===== config.mk =====
export PLATFORM = asap7
export DESIGN_NAME = ad9958_spi_slave
export DESIGN_NICKNAME = d
export VERILOG_FILES = /design/src/rtl/ad9958_pkg.sv /design/src/rtl/ad9958_input_sync.sv /design/src/rtl/ad9958_spi_slave.sv
export SDC_FILE = /design/constraint.sdc
export NUM_CORES = 1
export LEC_CHECK = 0
export BUFFER_PORTS_ARGS = -buffer_cell BUFx2_ASAP7_75t_R
export CAP_MARGIN = 20
export CORE_ASPECT_RATIO = 1.2
export CORE_MARGIN = 1.2
export CORE_UTILIZATION = 62
export CORNER = WC
export CTS_BUF_LIST = BUFx8_ASAP7_75t_R
export CTS_CLUSTER_SIZE = 28
export DETAILED_ROUTE_END_ITERATION = 6
export HOLD_SLACK_MARGIN = 2.0
export PLACE_DENSITY = 0.84
export SETUP_SLACK_MARGIN = 30.0
export SYNTH_ARGS = -nofsm -noshare
export SYNTH_HDL_FRONTEND = slang
export SYNTH_SLANG_ARGS = --single-unit

===== constraint.sdc =====
# times in ps, capacitances in fF
create_clock -name clock -period 743 [get_ports clock]
set_input_delay 37.15 -clock clock [delete_from_list [all_inputs] [get_ports clock]]
set_output_delay 37.15 -clock clock [all_outputs]
set_load 0.5 [all_outputs]

===== src/rtl/ad9958_pkg.sv =====
// Shared definitions for the AD9958 serial-port slave: register map,
// register length table, CSR reset value and the FSM state type.
package ad9958_pkg;

  typedef enum logic [1:0] {
    ST_IDLE   = 2'd0,
    ST_INSTR  = 2'd1,
    ST_DATA   = 2'd2,
    ST_IGNORE = 2'd3
  } state_e;

  localparam logic [2:0] ADDR_CSR   = 3'd0;
  localparam logic [2:0] ADDR_FR1   = 3'd1;
  localparam logic [2:0] ADDR_FR2   = 3'd2;
  localparam logic [2:0] ADDR_CFR   = 3'd3;
  localparam logic [2:0] ADDR_CFTW0 = 3'd4;
  localparam logic [2:0] ADDR_CPOW0 = 3'd5;
  localparam logic [2:0] ADDR_ACR   = 3'd6;

  // Highest address that is accepted; anything above is rejected.
  localparam logic [6:0] ADDR_MAX   = 7'd6;

  localparam logic [7:0] CSR_DEFAULT = 8'hF0;

  // Register length in bytes, indexed by register address.
  function automatic logic [2:0] reg_len_bytes(input logic [2:0] addr);
    case (addr)
      ADDR_CSR:   reg_len_bytes = 3'd1;
      ADDR_FR1:   reg_len_bytes = 3'd3;
      ADDR_FR2:   reg_len_bytes = 3'd2;
      ADDR_CFR:   reg_len_bytes = 3'd3;
      ADDR_CFTW0: reg_len_bytes = 3'd4;
      ADDR_CPOW0: reg_len_bytes = 3'd2;
      ADDR_ACR:   reg_len_bytes = 3'd3;
      default:    reg_len_bytes = 3'd1;
    endcase
  endfunction

  // Register length in bits (bytes * 8).
  function automatic logic [5:0] reg_len_bits(input logic [2:0] addr);
    reg_len_bits = {reg_len_bytes(addr), 3'b000};
  endfunction

endpackage


===== src/rtl/ad9958_input_sync.sv =====
// Two-flop synchronizer for a bundle of asynchronous pins, with rising and
// falling edge strobes derived from the synchronized value.
module ad9958_input_sync #(
  parameter int unsigned       WIDTH     = 1,
  parameter logic [WIDTH-1:0]  RESET_VAL = '0
) (
  input  logic             clk_i,
  input  logic             rst_ni,
  input  logic [WIDTH-1:0] d_i,
  output logic [WIDTH-1:0] q_o,
  output logic [WIDTH-1:0] rise_o,
  output logic [WIDTH-1:0] fall_o
);

  logic [WIDTH-1:0] meta_q;
  logic [WIDTH-1:0] sync_q;
  logic [WIDTH-1:0] prev_q;

  // Two synchronizing stages plus one history stage for edge detection;
  // reset to the idle pin levels so no false edge appears after reset.
  always_ff @(posedge clk_i or negedge rst_ni) begin
    if (!rst_ni) begin
      meta_q <= RESET_VAL;
      sync_q <= RESET_VAL;
      prev_q <= RESET_VAL;
    end else begin
      meta_q <= d_i;
      sync_q <= meta_q;
      prev_q <= sync_q;
    end
  end

  assign q_o    = sync_q;
  assign rise_o = sync_q & ~prev_q;
  assign fall_o = ~sync_q & prev_q;

endmodule


===== src/rtl/ad9958_spi_slave.sv =====
// AD9958-style serial write port: decodes instruction/data frames into
// per-channel buffer registers and transfers them to the active outputs on
// io_update. Handshake: there is no valid/ready pair; a frame is bounded by
// cs low, each synchronized sclk rising edge carries one bit (or one nibble
// in 4-bit mode), and io_update is a fire-and-forget transfer strobe.
module ad9958_spi_slave
  import ad9958_pkg::*;
(
  input  logic        clock,
  input  logic        reset_n,
  input  logic        cs,
  input  logic        sclk,
  input  logic [3:0]  sdio,
  input  logic        master_reset,
  input  logic        io_update,
  output logic [31:0] ftw_ch0,
  output logic [31:0] ftw_ch1,
  output logic [23:0] acr_ch0,
  output logic [23:0] acr_ch1,
  output logic        update_pulse,
  output logic        frame_error,
  output logic [1:0]  dbg_state
);

  // Synchronized pin bundle: {io_update, master_reset, sclk, cs, sdio[3:0]}.
  logic [7:0] sync_q, sync_rise, sync_fall;

  ad9958_input_sync #(
    .WIDTH     (8),
    .RESET_VAL (8'h10)
  ) u_sync (
    .clk_i  (clock),
    .rst_ni (reset_n),
    .d_i    ({io_update, master_reset, sclk, cs, sdio}),
    .q_o    (sync_q),
    .rise_o (sync_rise),
    .fall_o (sync_fall)
  );

  logic [3:0] sdio_s;
  logic       cs_s, cs_rise, cs_fall, sclk_rise, mr_s, io_rise;
  assign sdio_s    = sync_q[3:0];
  assign cs_s      = sync_q[4];
  assign cs_rise   = sync_rise[4];
  assign cs_fall   = sync_fall[4];
  assign sclk_rise = sync_rise[5];
  assign mr_s      = sync_q[6];
  assign io_rise   = sync_rise[7];

  state_e      state_q, state_d;
  logic [5:0]  cnt_q, cnt_d;
  logic [31:0] shift_q, shift_d;
  logic [2:0]  addr_q, addr_d;
  logic [7:0]  csr_q;
  logic [31:0] ftw_buf0_q, ftw_buf1_q, ftw0_q, ftw1_q;
  logic [23:0] acr_buf0_q, acr_buf1_q, acr0_q, acr1_q;
  logic        update_pulse_q, frame_error_q;

  // Bits consumed per sclk edge follow the CSR as it stands; a CSR write
  // only lands at a word boundary, so a mode change starts with the next
  // instruction byte.
  logic        nibble_mode, sample;
  logic [31:0] shift_nxt;
  logic [5:0]  cnt_nxt;
  logic        instr_done, instr_ok, word_done;

  assign nibble_mode = (csr_q[2:1] == 2'b11);
  assign sample      = sclk_rise && !cs_s &&
                       ((state_q == ST_INSTR) || (state_q == ST_DATA));
  assign shift_nxt   = nibble_mode ? {shift_q[27:0], sdio_s}
                                   : {shift_q[30:0], sdio_s[0]};
  assign cnt_nxt     = cnt_q + (nibble_mode ? 6'd4 : 6'd1);
  assign instr_done  = sample && (state_q == ST_INSTR) && (cnt_nxt == 6'd8);
  assign instr_ok    = !shift_nxt[7] && (shift_nxt[6:0] <= ADDR_MAX);
  assign word_done   = sample && (state_q == ST_DATA) &&
                       (cnt_nxt == reg_len_bits(addr_q));

  // FSM state register together with the bit counter and shifter.
  always_ff @(posedge clock or negedge reset_n) begin
    if (!reset_n) begin
      state_q <= ST_IDLE;
      cnt_q   <= '0;
      shift_q <= '0;
      addr_q  <= '0;
    end else if (mr_s) begin
      state_q <= ST_IDLE;
      cnt_q   <= '0;
      shift_q <= '0;
      addr_q  <= '0;
    end else begin
      state_q <= state_d;
      cnt_q   <= cnt_d;
      shift_q <= shift_d;
      addr_q  <= addr_d;
    end
  end

  // Next-state logic: cs rising always wins and returns to IDLE.
  always_comb begin
    state_d = state_q;
    cnt_d   = cnt_q;
    shift_d = shift_q;
    addr_d  = addr_q;
    if (cs_rise) begin
      state_d = ST_IDLE;
      cnt_d   = '0;
    end else begin
      case (state_q)
        ST_IDLE: begin
          if (cs_fall) begin
            state_d = ST_INSTR;
            cnt_d   = '0;
          end
        end
        ST_INSTR: begin
          if (sample) begin
            shift_d = shift_nxt;
            cnt_d   = cnt_nxt;
            if (instr_done) begin
              cnt_d   = '0;
              addr_d  = shift_nxt[2:0];
              state_d = instr_ok ? ST_DATA : ST_IGNORE;
            end
          end
        end
        ST_DATA: begin
          if (sample) begin
            shift_d = shift_nxt;
            cnt_d   = cnt_nxt;
            if (word_done) begin
              cnt_d   = '0;
              state_d = ST_INSTR;
            end
          end
        end
        default: ;
      endcase
    end
  end

  // Output decode: commit strobes and frame error condition.
  logic commit_csr, commit_ftw, commit_acr, frame_err_d;
  always_comb begin
    commit_csr  = word_done && (addr_q == ADDR_CSR);
    commit_ftw  = word_done && (addr_q == ADDR_CFTW0);
    commit_acr  = word_done && (addr_q == ADDR_ACR);
    frame_err_d = (instr_done && !instr_ok) ||
                  (cs_rise && (((state_q == ST_INSTR) && (cnt_q != 6'd0)) ||
                               (state_q == ST_DATA)));
  end

  // Register file: CSR, channel buffers and active outputs. FR1/FR2/CFR/CPOW0
  // words are framed with their proper lengths but have no storage here.
  // A transfer in the same cycle as a commit reads the old buffer value.
  always_ff @(posedge clock or negedge reset_n) begin
    if (!reset_n) begin
      csr_q          <= CSR_DEFAULT;
      ftw_buf0_q     <= '0;
      ftw_buf1_q     <= '0;
      acr_buf0_q     <= '0;
      acr_buf1_q     <= '0;
      ftw0_q         <= '0;
      ftw1_q         <= '0;
      acr0_q         <= '0;
      acr1_q         <= '0;
      update_pulse_q <= 1'b0;
      frame_error_q  <= 1'b0;
    end else if (mr_s) begin
      csr_q          <= CSR_DEFAULT;
      ftw_buf0_q     <= '0;
      ftw_buf1_q     <= '0;
      acr_buf0_q     <= '0;
      acr_buf1_q     <= '0;
      ftw0_q         <= '0;
      ftw1_q         <= '0;
      acr0_q         <= '0;
      acr1_q         <= '0;
      update_pulse_q <= 1'b0;
      frame_error_q  <= 1'b0;
    end else begin
      frame_error_q  <= frame_err_d;
      update_pulse_q <= io_rise;
      if (commit_csr) csr_q <= shift_nxt[7:0];
      if (commit_ftw && csr_q[6]) ftw_buf0_q <= shift_nxt;
      if (commit_ftw && csr_q[7]) ftw_buf1_q <= shift_nxt;
      if (commit_acr && csr_q[6]) acr_buf0_q <= shift_nxt[23:0];
      if (commit_acr && csr_q[7]) acr_buf1_q <= shift_nxt[23:0];
      if (io_rise) begin
        ftw0_q <= ftw_buf0_q;
        ftw1_q <= ftw_buf1_q;
        acr0_q <= acr_buf0_q;
        acr1_q <= acr_buf1_q;
      end
    end
  end

  assign ftw_ch0      = ftw0_q;
  assign ftw_ch1      = ftw1_q;
  assign acr_ch0      = acr0_q;
  assign acr_ch1      = acr1_q;
  assign update_pulse = update_pulse_q;
  assign frame_error  = frame_error_q;
  assign dbg_state    = state_q;

  logic unused_sync;
  assign unused_sync = ^{sync_q[7], sync_q[5], sync_rise[6], sync_rise[3:0],
                         sync_fall[7:5], sync_fall[3:0], shift_q[31]};

endmodule

==> metrics.txt <==
DRC violations left 0; Clock Power Share 0.540; run status complete, no violations; row count 71; Critical Path Source Type flip-flop; Synth Warn # 1; RePlAce Congestion 0.571; final worst slack 77.0 ps; power density over the cells 2330 mW/mm^2; async set or reset register ratio after synthesis 1.00; Max-slew headroom 0.0347; pre-CTS setup slack 96.2 ps; endpoints failing hold 0; DR WL M3 2160 um; share of cells above drive strength 1 0.198; Worst Path Max Fanout 27; Max-cap violations 0; post-route ant nets 0; DR vias 13300; post-route insts no fill 1853; peak supply drop 1.43 mV; Skew-Pair Late Insertion Delay 115 ps; mapped cell area 194 sq um; commonest non-fill, non-tap cell in the layout INVx1; Total Power 525 uW; GRT Util Overall 0.118; drt pass-1 iters 4; Tmin final 666 ps; vias in the first global route 12000; register bit total from synthesis 291; Initial Util 0.630; total gr overflow 0; Die Footprint 404 sq um; Routed wire per std cell 2.16 um; Final TNS setup 0 ps; FF/Latch Area 110 sq um; TritonCTS buffer count 34; Core Box Area 308 sq um; TritonCTS Sinks 291; Cells after Synth 1282; # diodes 0; slew of the pin with the lowest slew margin 309 ps; post-synth top area share 0.568; RSZ-0062 raised after global routing false; port buffer count 125; Net count, final 1702; Worst Hold Slack 14.8 ps; vias per cell 7.17; uppermost routed layer M5; internal power 372 uW; # fillers 1524; leakage 2.32 uW; Die X 18.6 um; placed insts 1763; synth top area cells DFFASRHQNx1 (57%), OAI22x1 (8.4%), AND3x1 (6.4%); Tcrit/Tclk final 0.896; maximum clock rate 1500 MHz; clock root buffer BUFx8; Flop pwr share 0.390; CP Capture Type flip-flop; P&R area growth vs syn 16.0%; M2 WL 1240 um; setup violators final 0; Clock transition at path regs 22 ps; Slew Viols, Final 0; Layout Skew 7.54 ps; CTS tree built; DRT iter0 DRCs 483; most frequent cells in the layout INVx1 (294), DFFASRHQNx1 (291), TIEHIx1 (291); Crit Path Class flip-flop to flip-flop; Post-CTS Setup Repair Bufs 0; P_sw 152 uW; Top FF cell, synth DFFASRHQNx1; routed length on M4 487 um; Ports 126; Die Y 21.8 um; sequential fraction of the synthesis area 0.568; switching part of the total power 0.288; Comb power frac 0.070; largest net degree at the start of global routing 127; first-pass GRT wire length 6280 um; WL final 4000 um; Hold WC Path Type primary input to asynchronous set/reset pin; dpl hpwl 2720 um; largest area contributor in the netlist DFFASRHQNx1; H-tree Lvls 2; Unique masters post-synth 35; average size of a mapped cell 0.152 sq um; CTS max path bufs 3; Worst Path Required 825 ps; multi-input logic area 63.2 sq um; Worst EP arrival 748 ps
## layout make-up
cell class,count,share of cell area
Tap cell,142,0.0184
Sequential cell,291,0.490
Tie cell,291,0.0565
Clock inverter,10,0.00201
Inverter,286,0.0556
Timing Repair Buffer,183,0.0626
Multi-Input combinational cell,605,0.280
Clock buffer,45,0.0349
## cells in the mapped netlist, drive strengths merged, types with 2 or more instances
master	instances
AO21	147
NOR2	11
AO22	3
XNOR2	3
AND2	19
DFFASRHQN	291
OA211	35
AND4	10
AND5	2
OR3	20
OR4	5
INV	286
OR2	5
NAND2	52
OAI22	112
OA21	11
OAI21	6
AND3	143
NOR3	3
AO32	6
XOR2	2
OA31	2
BUF	99
OR5	4
AOI211	2
## power by group through the flow
| stage | sequential, uW | clock, uW | combinational [uW] |
|---|---|---|---|
| floorplan | 210 | 0 | 24.9 |
| detailed placement | 210 | 0 | 33.4 |
| finish | 205 | 284 | 36.7 |
| global route | 205 | 296 | 39.0 |
| global placement | 210 | 0 | 33.1 |
| CTS | 205 | 283 | 36.0 |
## kinds of logic after synthesis
kind of cell | after synthesis | synth area share
flops | 291 | 0.568
buf+inv | 385 | 0.107
other cells | 1 | 0.000225
compound gates | 325 | 0.193
simple gates | 275 | 0.128
xor+xnor | 5 | 0.00413
## critical path: stages (launching register included)
cell         delay (ps)
DFFASRHQNx1         109
OR2x2                79
OR3x1                54
AO21x1               50
OR5x1               107
OR4x1                68
BUFx2                75
NAND2x1              43
AO21x1               39
## final timing paths
kind / startpoint / to / slack, ps / depth (start not counted)
setup / recovery: csr_q[1] / acr_buf1_q[22] / 77 / 8
max in group asynchronous: reset_n / ftw_ch0[10] / 627 / 4
hold / removal: reset_n / acr_ch0[20] / 15 / 4
setup reg to reg: csr_q[1] / acr_buf1_q[22] / 77 / 8
hold reg to reg: u_sync.meta_q[7] / u_sync.q_o[7] / 66 / 1
min in group clock: master_reset / u_sync.meta_q[6] / 27 / 5
## flip-flops by register name, indices dropped and copies added, names as in the netlist
name,cells
update_pulse,1
ftw_buf0_q,32
frame_error,1
addr_q,3
ftw_ch0,32
cnt_q,6
ftw_ch1,32
acr_ch0,24
csr_q,4
ftw_buf1_q,32
u_sync.q_o,8
shift_q,31
dbg_state,2
u_sync.prev_q,3
acr_buf0_q,24
acr_ch1,24
acr_buf1_q,24
u_sync.meta_q,8
## metal layers
layer / vias up / global-route usage
M1: 4713 / -
M2: 7272 / 0.272
M3: 1141 / 0.256
M4: 155 / 0.0223
M5: 0 / 0.0265
M6: 0 / 0
M7: - / 0
## per-stage QoR
step,instance area (sq um),util
5_1_grt,225,0.730
3_5_place_dp,214,0.695
6_report,225,0.730
3_3_place_gp,214,0.695
2_1_floorplan,207,-
4_1_cts,225,0.730
## timing repair
item / in CTS / in global routing
hold buffers: 35 / 0
endpoints found under the setup margin: 0 / 0
hold endpoints to repair: 72 / 0
(Power assumes the default switching activity.)
